==> config.mk <==
export PLATFORM = ihp-sg13g2
export DESIGN_NAME = note_draw_sequencer
export DESIGN_NICKNAME = d
export VERILOG_FILES = /design/src/rtl/note_draw_sequencer.sv
export SDC_FILE = /design/constraint.sdc
export NUM_CORES = 1
export LEC_CHECK = 0
export BUFFER_PORTS_ARGS = -buffer_cell sg13g2_buf_2
export CAP_MARGIN = 20
export CORE_MARGIN = 24
export CORE_UTILIZATION = 55
export CTS_BUF_LIST = sg13g2_buf_8
export DETAILED_ROUTE_END_ITERATION = 10
export PLACE_DENSITY = 0.77
export REMOVE_ABC_BUFFERS = 1
export SYNTH_ARGS = -nofsm -noshare
export SYNTH_HDL_FRONTEND = slang
export SYNTH_SLANG_ARGS = --single-unit
==> constraint.sdc <==
create_clock -name CLK -period 3.3 [get_ports CLK]
set_input_delay 0.66 -clock CLK [delete_from_list [all_inputs] [get_ports CLK]]
set_output_delay 0.66 -clock CLK [all_outputs]
set_load 0.03 [all_outputs]
==> src/rtl/note_draw_sequencer.sv <==
// note_draw_sequencer: owns the 15 note slots, moves them once per frame and
// sequences the drawer (clear, then 15 x 16-cycle slot draws) with a plot
// strobe delayed one cycle to line up with the drawer's registered output.

// One note slot: position/colour/active state, changed only on the update cycle.
module note_slot #(
  parameter logic [7:0] SPAWN_X  = 8'd160,
  parameter logic [7:0] RETIRE_X = 8'd22,
  parameter logic [7:0] STEP     = 8'd2
) (
  input  logic       CLK,
  input  logic       reset,
  input  logic       upd,
  input  logic       load,
  input  logic [2:0] load_colour,
  output logic       active,
  output logic [7:0] x,
  output logic [2:0] colour
);
  // load is only raised for a slot that was inactive, so it never races a move
  always_ff @(posedge CLK) begin
    if (reset) begin
      active <= 1'b0;
      x      <= '0;
      colour <= '0;
    end else if (upd) begin
      if (load) begin
        active <= 1'b1;
        x      <= SPAWN_X;
        colour <= load_colour;
      end else if (active) begin
        if (x < RETIRE_X) begin
          active <= 1'b0;
          x      <= '0;
          colour <= '0;
        end else begin
          x <= x - STEP;
        end
      end
    end
  end
endmodule

module note_draw_sequencer #(
  parameter int FRAME_DIV    = 833333,
  parameter int CLEAR_CYCLES = 19764,
  parameter int SPAWN_X      = 160,
  parameter int END_X        = 20,
  parameter int STEP         = 2
) (
  input  logic         CLK,
  input  logic         reset,
  input  logic         enable,
  input  logic         spawn_req,
  input  logic [2:0]   spawn_colour,
  output logic [4:0]   command,
  output logic         plot,
  output logic [119:0] note_x,
  output logic [44:0]  note_colour,
  output logic [14:0]  note_active,
  output logic         busy,
  output logic         spawn_drop,
  output logic         frame_overrun
);
  localparam int NUM_SLOTS = 15;
  localparam int DIV_W     = $clog2(FRAME_DIV + 1);
  localparam int CLR_W     = $clog2(CLEAR_CYCLES + 1);

  typedef enum logic [1:0] {IDLE, CLEAR, DRAW, UPDATE} state_t;

  state_t                          state, state_nx;
  logic [DIV_W-1:0]                div_cnt;
  logic [CLR_W-1:0]                clr_cnt;
  logic [3:0]                      slot, sub;
  logic                            tick, upd, any_free, found;
  logic                            pend_vld;
  logic [2:0]                      pend_col;
  logic [NUM_SLOTS-1:0]            load;
  logic [NUM_SLOTS-1:0][7:0]       x_arr;
  logic [NUM_SLOTS-1:0][2:0]       col_arr;

  assign tick     = (div_cnt == DIV_W'(FRAME_DIV - 1));
  assign upd      = (state == UPDATE);
  assign busy     = (state != IDLE);
  assign any_free = ~&note_active;

  // Free-running frame divider, independent of enable and FSM state
  always_ff @(posedge CLK) begin
    if (reset || tick) div_cnt <= '0;
    else               div_cnt <= div_cnt + 1'b1;
  end

  // State register plus clear/draw counters, which idle at zero outside their state
  always_ff @(posedge CLK) begin
    if (reset) begin
      state   <= IDLE;
      clr_cnt <= '0;
      slot    <= '0;
      sub     <= '0;
    end else begin
      state <= state_nx;
      if (state == CLEAR) clr_cnt <= clr_cnt + 1'b1;
      else                clr_cnt <= '0;
      if (state == DRAW) begin
        sub <= sub + 1'b1;
        if (sub == 4'hF) slot <= slot + 1'b1;
      end else begin
        sub  <= '0;
        slot <= '0;
      end
    end
  end

  // Next state and drawer command; anything but a slot draw shows 15
  always_comb begin
    state_nx = state;
    command  = 5'd15;
    case (state)
      IDLE:   if (tick && enable) state_nx = CLEAR;
      CLEAR:  if (clr_cnt == CLR_W'(CLEAR_CYCLES - 1)) state_nx = DRAW;
      DRAW: begin
        command = {1'b0, slot};
        if (slot == 4'd14 && sub == 4'hF) state_nx = UPDATE;
      end
      UPDATE: state_nx = IDLE;
      default: state_nx = IDLE;
    endcase
  end

  // Plot strobe trails the pixel-producing states by the drawer's one register
  always_ff @(posedge CLK) begin
    if (reset) plot <= 1'b0;
    else       plot <= (state == CLEAR) || (state == DRAW);
  end

  // Pending spawn holder and the drop/overrun pulses
  always_ff @(posedge CLK) begin
    if (reset) begin
      pend_vld      <= 1'b0;
      pend_col      <= '0;
      spawn_drop    <= 1'b0;
      frame_overrun <= 1'b0;
    end else begin
      // a request colliding with the consuming update is accepted, not dropped
      spawn_drop    <= (spawn_req && pend_vld && !upd) || (upd && pend_vld && !any_free);
      frame_overrun <= tick && (state != IDLE);
      if (spawn_req && (!pend_vld || upd)) begin
        pend_vld <= 1'b1;
        pend_col <= spawn_colour;
      end else if (upd) begin
        pend_vld <= 1'b0;
      end
    end
  end

  // Lowest-index slot that was free before this update takes the pending note
  always_comb begin
    load  = '0;
    found = 1'b0;
    for (int i = 0; i < NUM_SLOTS; i++) begin
      if (!note_active[i] && !found) begin
        load[i] = upd && pend_vld;
        found   = 1'b1;
      end
    end
  end

  for (genvar g = 0; g < NUM_SLOTS; g++) begin : g_slot
    note_slot #(
      .SPAWN_X  (8'(SPAWN_X)),
      .RETIRE_X (8'(END_X + STEP)),
      .STEP     (8'(STEP))
    ) u_slot (
      .CLK         (CLK),
      .reset       (reset),
      .upd         (upd),
      .load        (load[g]),
      .load_colour (pend_col),
      .active      (note_active[g]),
      .x           (x_arr[g]),
      .colour      (col_arr[g])
    );
  end

  assign note_x      = x_arr;
  assign note_colour = col_arr;
endmodule

After elaboration in Yosys (flattened, before gate mapping). Cells that the tools add are included.

Bits in registers: 232. Input bits: 7. Output and inout bits: 189. Logic and storage cells: 394.

$add $sub $neg: 19. Magnitude comparators: 15. Eq/ne operators: 10. Mux-type cells: 171. Bitwise gates (word level): 2. Reduce and logical (&&, ||, !) cells: 122.

Operators by type and width (count): $mux W8 (45); $mux W3 (45); $lt A8 B5 Y1 const B (15); $sub A8 B2 Y8 const B (15); $mux W1 (76); $reduce_bool A2 Y1 (32); $reduce_and A3 Y1 (16); $reduce_and A2 Y1 (15); $logic_not A1 Y1 (29); $logic_and A1 B1 Y1 (22); $add A20 B1 Y20 const B (1); $eq A20 B20 Y1 const B (1); $add A15 B1 Y15 const B (1); $eq A15 B15 Y1 const B (1); $reduce_and A15 Y1 (1); $add A4 B1 Y4 const B (2); $eq A4 B4 Y1 const B (2); $pmux W2 S4 (1); $mux W2 (3); $eq A2 B2 Y1 const B (2); $logic_or A1 B1 Y1 (4); $mux W4 (1); $ne A2 B1 Y1 const B (2); $reduce_or A2 Y1 (2); other kinds (4) (5).

Longest topological paths before layout. Gate-level depths: netlist of the first run.

Word-level depth: 44. Depth in mapped cells: 9. Depth with buffers taken out: 5.

By module. A second synthesis of the first run with hierarchy kept.

Cell total of the unflattened synthesis: 1417. Area total of the unflattened synthesis: 21801.2 um^2.

Modules (own cells, without submodules): note_slot at g_slot[0].u_slot ... (instances 14, cells each 76, area each 1141.2 um^2, sequential area each 538.9 um^2); note_draw_sequencer (instances 1, cells each 285, area each 4753.7 um^2, sequential area each 2547.4 um^2); note_slot at g_slot[11].u_slot (instances 1, cells each 68, area each 1070.3 um^2, sequential area each 538.9 um^2).

Worst setup path before layout of the first run. Ideal clock, no wire load.

Kind: input -> register. Start: in reset. End: reg g_slot[0].u_slot.x[7]. Library setup time: 0.124 ns. Data arrival time: 1.300 ns. Data required time: 3.176 ns. Slack: 1.876 ns. Stages: 5. Path buffers: 4. Path through: buf_2 buf_1 buf_1 buf_1 nor2_1.

RTL lines: start: declaration (RTL line 52) `input logic reset,`; end signal: assignment (RTL line 37) `x <= x - STEP;`; end: declaration (RTL line 17) `output logic [7:0] x,`.

No word-level cell between the ends.

Worst setup path after layout of the first run.
Start: reg g_slot[5].u_slot.active. End: reg g_slot[12].u_slot.x[4].

Cells in the longest elaborated chain, start to end: 26. Elaborated cells on any way between the ends: 27. Those cells by class: mux: 9; reduce/logical: 18.

RTL lines: start: declaration (RTL line 16) `output logic active,`; start signal: assignment (RTL line 23) `active <= 1'b0;`; start signal: assignment (RTL line 28) `active <= 1'b1;`; start signal: assignment (RTL line 33) `active <= 1'b0;`; $logic_not A1 Y1 (*) (RTL line 161) `if (!note_active[i] && !found) begin`; $logic_and A1 B1 Y1 (*) (RTL line 161); $mux W1 (*) (RTL line 161); $logic_not A1 Y1 (RTL line 161); $logic_and A1 B1 Y1 (RTL line 161); $mux W1 (*) (RTL line 161); $logic_not A1 Y1 (RTL line 161); $logic_and A1 B1 Y1 (RTL line 161); [10 not listed]; $logic_not A1 Y1 (RTL line 161); $logic_and A1 B1 Y1 (RTL line 161); $mux W1 (*) (RTL line 161); $logic_not A1 Y1 (*) (RTL line 161); $logic_and A1 B1 Y1 (*) (RTL line 161); $mux W1 (*) (RTL line 161); $reduce_bool A2 Y1 (no line); $reduce_and A2 Y1 (no line); end signal: assignment (RTL line 37); end: declaration (RTL line 17).

Every way passes the cells marked *; elsewhere a longest branch is shown, timed or not. A chain may end at the register's enable or synchronous reset.

==> results of run 1 <==
==> worst max-delay path, delay by kind of cell, from the launching register on <==
kind / cells / cell delay, ns
DFF: 1 / 0.24
buffers and inverters: 1 / 0.24
and+or+nand+nor: 5 / 1.33
==> power breakdown <==
group	switching (mW)	internal (mW)
combinational	0.0858	0.0174
sequential	0.00891	3.57
clock	0.645	0.744
total	0.740	4.33
==> cell usage in the layout (no fill, tap or decap), drive strengths merged, types with 9 or more instances in the layout <==
cell type / Yosys / final
buf: 132 / 270
nand3: 60 / 60
o21ai: 99 / 99
or2: 27 / 27
nor4: 30 / 30
and2: 15 / 15
xor2: 29 / 29
tielo: 1 / 16
a21oi: 129 / 129
nand2b: 27 / 27
nor2: 153 / 153
tiehi: 1 / 217
nor3: 51 / 51
nor2b: 11 / 11
or4: 13 / 13
inv: 47 / 49
dfrbpq: 217 / 217
a22oi: 13 / 13
xnor2: 34 / 34
a21o: 35 / 35
nand4: 20 / 20
or3: 21 / 21
nand3b: 9 / 9
nand2: 93 / 93
==> per-stage QoR <==
step / cell area [um^2] / utilization [%]
finish: 23900 / 65.4
global route: 23900 / 65.4
CTS: 23900 / 65.4
detailed placement: 23100 / 63.2
global placement: 23100 / 63.2
floorplan: 21100 / -
==> worst paths after layout <==
check / start / end / slack [ns]
setup / recovery: g_slot[5].u_slot.active / g_slot[12].u_slot.x[4] / 1.36
hold / removal: g_slot[7].u_slot.colour[2] / g_slot[7].u_slot.colour[2] / 0.30
setup reg to reg: g_slot[5].u_slot.active / g_slot[12].u_slot.x[4] / 1.36
hold reg to reg: g_slot[7].u_slot.colour[2] / g_slot[7].u_slot.colour[2] / 0.30
==> kinds of logic (layout without fill, tap and decap cells) <==
group	Yosys count	count (layout)	synth area share, %
AND/OR/NAND/NOR	537	537	23.3
AO/OA/AOI/OAI	282	282	13.4
XOR/XNOR	63	63	4.44
flip-flops	217	217	51.6
buffers and inverters	179	319	7.27
other	2	233	0.0704
==> layer usage <==
layer,routed length [um],up-vias
Metal5,2,-
Metal3,19200,230
Metal1,-,5002
Metal4,1120,2
Metal2,23500,4449
==> registers in the layout, summed over array words and instances, names as in the netlist <==
register,flops
g_slot.u_slot.x,105
g_slot.u_slot.colour,45
div_cnt,20
clr_cnt,15
g_slot.u_slot.active,15
slot,4
sub,4
pend_col,3
state,2
frame_overrun,1
pend_vld,1
plot,1
spawn_drop,1
==> cell type report <==
type                       count  share of cell area, %
timing repair buffer         237                   8.56
inverter                      47                   1.07
sequential                   217                   44.5
clock buffer                  33                   3.26
multi-input combinational    882                   35.5
tie                          233                   7.08
clock inverter                 2                 0.0987
==> impl_metrics.csv, run 1 <==
group,metric,value,unit
cts,clk_path_buf_depth,3,
power,peakVddDrop,4.03,mV
logic_synthesis,ys_ff_latch,217,
sta,final-setup-viol-count,0,
logic_synthesis,synth_common_cells,"dfrbpq_1 (217), nor2_1 (152), a21oi_1 (125), o21ai_1 (99), buf_1 (91)",
detailed_routing,postRouteAntennaNets,0,
placed_design,hpwl,34400,um
cts,cts_tree,"built",
logic_synthesis,yosys.cell_types.count,37,
global_route,globalRouteOverflowTotal,0,
detailed_routing,vias_per_cell,5.86,
finish,area_growth,15.9,%
logic_synthesis,ys.flop_type,"dfrbpq_1",
worst_hold_path,worstHoldPathType,"flop to flop",
logic_synthesis,synth_top_area_share,51.6,%
job,maxCapViolCount,0,
worst_setup_path,worstPathMaxFanout,7,
global_route,grt_max_degree,9,
cts,cts_setup_buffers,0,
sta,min_period_over_period,58.8,%
sta,min_period,1.94,ns
cts,clk_pin_slew_worst_paths,0.03,ns
worst_setup_path,cp-end-kind,"flop",
worst_setup_path,crit_path_max_incr_delay,0.73,ns
cts,clkLatencyLatePin,0.27,ns
sta,max-slew-margin-rel,67.2,%
sta,whs,0.296,ns
cts,cts_sinks,217,
sta,finalSetupTns,0,ns
logic_synthesis,syn_avg_cell_area,16.1,um^2
finish,layout-drive-gt1-share,13.8,%
logic_synthesis,yosysMostFrequentCell,"dfrbpq_1",
floorplan,fp.dieH,242,um
detailed_routing,routed_wl,43900,um
sta,rsz0062_at_grt,"no",
floorplan,n_tap_cell,0,
sta,drv_fanout,0,
worst_setup_path,start_kind,"flop",
global_route,use_metal3,15.2,%
cts,cts_buffers,33,
placed_design,place_ws,1.39,ns
logic_synthesis,synth_area,20600,um^2
logic_synthesis,yosys_warnings,1,
floorplan,row_count,50,
global_route,grt.busiest_layer,"Metal2",
worst_setup_path,cp_slowest_cell,"nor4_1",
power,total_leakage_power,899,nW
power,p_total,5.07,mW
detailed_routing,vias,9683,
global_route,antenna_found_initial,0,
logic_synthesis,synth_cells,1280,
worst_setup_path,arrival,2.09,ns
sta,worstMarginPinSlew,0.824,ns
global_route,grtUsageTotal,9.66,%
worst_setup_path,crit_chain,"nand3_1 -> nor4_1 -> buf_1 -> nand2_2 -> nand2_1 -> nor2_1",
floorplan,core,36600,um^2
sta,fin_skew,0.00922,ns
cts,clock-root-buffer,"buf_8",
sta,maxClockFrequency,515,MHz
detailed_routing,wl_per_cell,26.6,um
finish,layout.cells.non_filler,1651,
placed_design,port-buffer-count,179,
detailed_routing,firstDrtPassIters,5,
global_route,grt_pass1_vias,9608,
global_route,grt_pass1_wl,66800,um
floorplan,die_x,242,um
floorplan,dieArea,58400,um^2
logic_synthesis,yosysSeqAreaShare,51.6,%
finish,multi_input_area,8470,um^2
status,run_status,"completed",
worst_hold_path,min_delay_path_depth,2,
logic_synthesis,synth_top_area_cell,"dfrbpq_1",
finish,fillCellCount,1864,
cts,holdBufCountCts,0,
finish,seqCellArea,10600,um^2
power,power.density,212,nW/um^2
cts,cts_resized,0,
finish,antenna_cells,0,
global_route,use_metal2,24.4,%
placed_design,placedCellCount,1616,
sta,maxSlewViolCount,0,
worst_setup_path,critical_path_class,"flop to flop",
cts,htree_num_levels,2,
finish,nNetsFinal,1658,
logic_synthesis,synth_area_leaders,"dfrbpq_1 (52%), a21oi_1 (5.5%), nor2_1 (5.4%), o21ai_1 (4.4%), buf_1 (3.2%)",
detailed_routing,post-route-drc-count,0,
floorplan,num_io_pins,196,
floorplan,start_util,56.4,%
sta,hold_viol,0,
worst_setup_path,r2r_cells,6,
placed_design,place_congestion,0.557,
global_route,use_metal4,0.0149,%
sta,fin_ws,1.36,ns
detailed_routing,drt_iter0_drc,652,
worst_setup_path,required,3.44,ns
Power figures use the tool's default switching activity.
==> run 2, diff against run 1 <==
- clock period: 3.3 -> 2 ns (I/O delays scaled with it)
==> impl_metrics.csv, run 2 (synthesis results as in run 1) <==
group,metric,value,unit
power,seq_power_share,70.5,%
worst_setup_path,arrival,1.79,ns
cts,clk_pin_slew_worst_paths,0.03,ns
worst_setup_path,start_kind,"flop",
placed_design,port-buffer-count,179,
global_route,grt_max_degree,9,
global_route,antenna_found_initial,0,
sta,final-setup-viol-count,0,
finish,layout-drive-gt1-share,14.1,%
cts,cts_sinks,217,
status,run_status,"completed",
worst_setup_path,critical_path_class,"flop to flop",
sta,finalSetupTns,0,ns
global_route,grt_pass1_vias,9440,
power,swShare,14.7,%
power,total_leakage_power,890,nW
sta,drv_fanout,0,
detailed_routing,firstDrtPassIters,4,
cts,cts_buffers,33,
cts,clock-root-buffer,"buf_8",
power,p_total,8.37,mW
sta,min_period,1.64,ns
floorplan,core,36600,um^2
worst_setup_path,path_buf_inv,3,
finish,nNetsFinal,1665,
placed_design,place_congestion,0.555,
power,peakVddDrop,7.09,mV
worst_setup_path,crit_chain,"nand3_1 -> buf_1 -> buf_2 -> nor3_1 -> o21ai_1 -> buf_1 -> o21ai_1 -> a21oi_1",
cts,clk_path_buf_depth,3,
floorplan,start_util,56.4,%
placed_design,place_ws,0.324,ns
floorplan,n_tap_cell,0,
power,power.internal,7.14,mW
sta,hold_viol,0,
finish,final_cell_mix,"dfrbpq_1 (217), tiehi (217), buf_2 (184)",
power,p_sw,1.23,mW
sta,rsz0062_at_grt,"no",
floorplan,row_count,50,
global_route,grt_pass1_wl,66500,um
sta,maxSlewViolCount,0,
detailed_routing,routed_wl,43500,um
sta,min_period_over_period,81.8,%
detailed_routing,vias,9457,
finish,top_register,"g_slot.u_slot.x",
power,p_clk_share,27.5,%
sta,maxClockFrequency,611,MHz
detailed_routing,postRouteAntennaNets,0,
job,maxCapViolCount,0,
cts,cts_resized,0,
finish,largest_reg_flops,105,
detailed_routing,drt_iter0_drc,542,
global_route,grtUsageTotal,9.66,%
placed_design,hpwl,34600,um
detailed_routing,post-route-drc-count,0,
sta,worstMarginPinSlew,0.447,ns
finish,area_growth,16.2,%
worst_setup_path,cp-end-kind,"flop",
cts,cts_setup_buffers,0,
cts,clkLatencyLatePin,0.27,ns
floorplan,fp.dieH,242,um
sta,fin_skew,0.00976,ns
worst_hold_path,worstHoldPathType,"flop to flop",
finish,antenna_cells,0,
worst_setup_path,crit_family,"buffers and inverters",
worst_setup_path,cp_slowest_cell,"nand3_1",
floorplan,dieArea,58400,um^2
finish,reg_top3,"g_slot.u_slot.x x105, g_slot.u_slot.colour x45, div_cnt x20",
cts,cts_tree,"built",
worst_setup_path,worstPathMaxFanout,8,
global_route,globalRouteOverflowTotal,0,
floorplan,num_io_pins,196,
power,power.density,349,nW/um^2
worst_setup_path,crit_path_max_incr_delay,0.25,ns
sta,fin_ws,0.364,ns
cts,htree_num_levels,2,
floorplan,die_x,242,um
worst_setup_path,required,2.15,ns
detailed_routing,vias_per_cell,5.70,
finish,fillCellCount,1870,
power,pwr-share-comb,2.0,%
cts,holdBufCountCts,0,
detailed_routing,wl_per_cell,26.2,um
sta,max-slew-margin-rel,82.2,%
[run 2: changes by cell type in the layout (fill, tap and decap cells not counted), sizes merged]
| cell | previous run | this run |
|---|---|---|
| buf | 270 | 277 |
[run 2: routing by layer]
metal	global-route usage, %	wire, um
Metal3	15.1	19100
Metal2	24.5	23100
Metal4	0.0298	1310
Metal5	0	0
[run 2: final timing paths]
| path | from | end | slack (ns) | depth (start not counted) |
|---|---|---|---|---|
| min reg2reg | g_slot[12].u_slot.colour[2] | g_slot[12].u_slot.colour[2] | 0.29 | 2 |
| max reg2reg | g_slot[0].u_slot.active | g_slot[8].u_slot.x[7] | 0.36 | 8 |
| min | g_slot[12].u_slot.colour[2] | g_slot[12].u_slot.colour[2] | 0.29 | 2 |
| max | g_slot[0].u_slot.active | g_slot[8].u_slot.x[7] | 0.36 | 8 |
[run 2: per-stage QoR]
stage	utilization, %	std cells	hold WS [ns]	instance area (um^2)
after floorplan	-	1379	0.281	21100
after global placement	63.3	1623	0.280	23200
after detailed placement	63.3	1623	0.288	23200
after CTS	65.5	1658	0.289	24000
after global routing	65.5	1658	0.287	24000
final	65.5	1658	0.294	24000
[run 2: worst reg2reg max path, stage delays in order, from the launching register on]
cell and delay [ns]:
dfrbpq_1 0.21, nand3_1 0.25, buf_1 0.23, buf_2 0.15, nor3_1 0.15, o21ai_1 0.20
buf_1 0.17, o21ai_1 0.11, a21oi_1 0.07
[run 2: layout make-up]
cell class                 count  area [um^2]  area share [%]
multi-input combinational    882         8470            35.4
clock buffer                  33          778            3.25
tie                          233         1690            7.06
inverter                      47          256            1.07
clock inverter                 2         23.6          0.0985
timing repair buffer         244         2100            8.79
sequential                   217        10600            44.4
[run 2: power groups by stage]
stage	Combinational [mW]	Sequential [mW]	Clock, mW
2_1_floorplan	0.0993	5.96	0
5_1_grt	0.195	5.89	2.49
4_1_cts	0.162	5.90	2.33
3_3_place_gp	0.161	5.96	0
3_5_place_dp	0.161	5.96	0
6_report	0.171	5.90	2.30
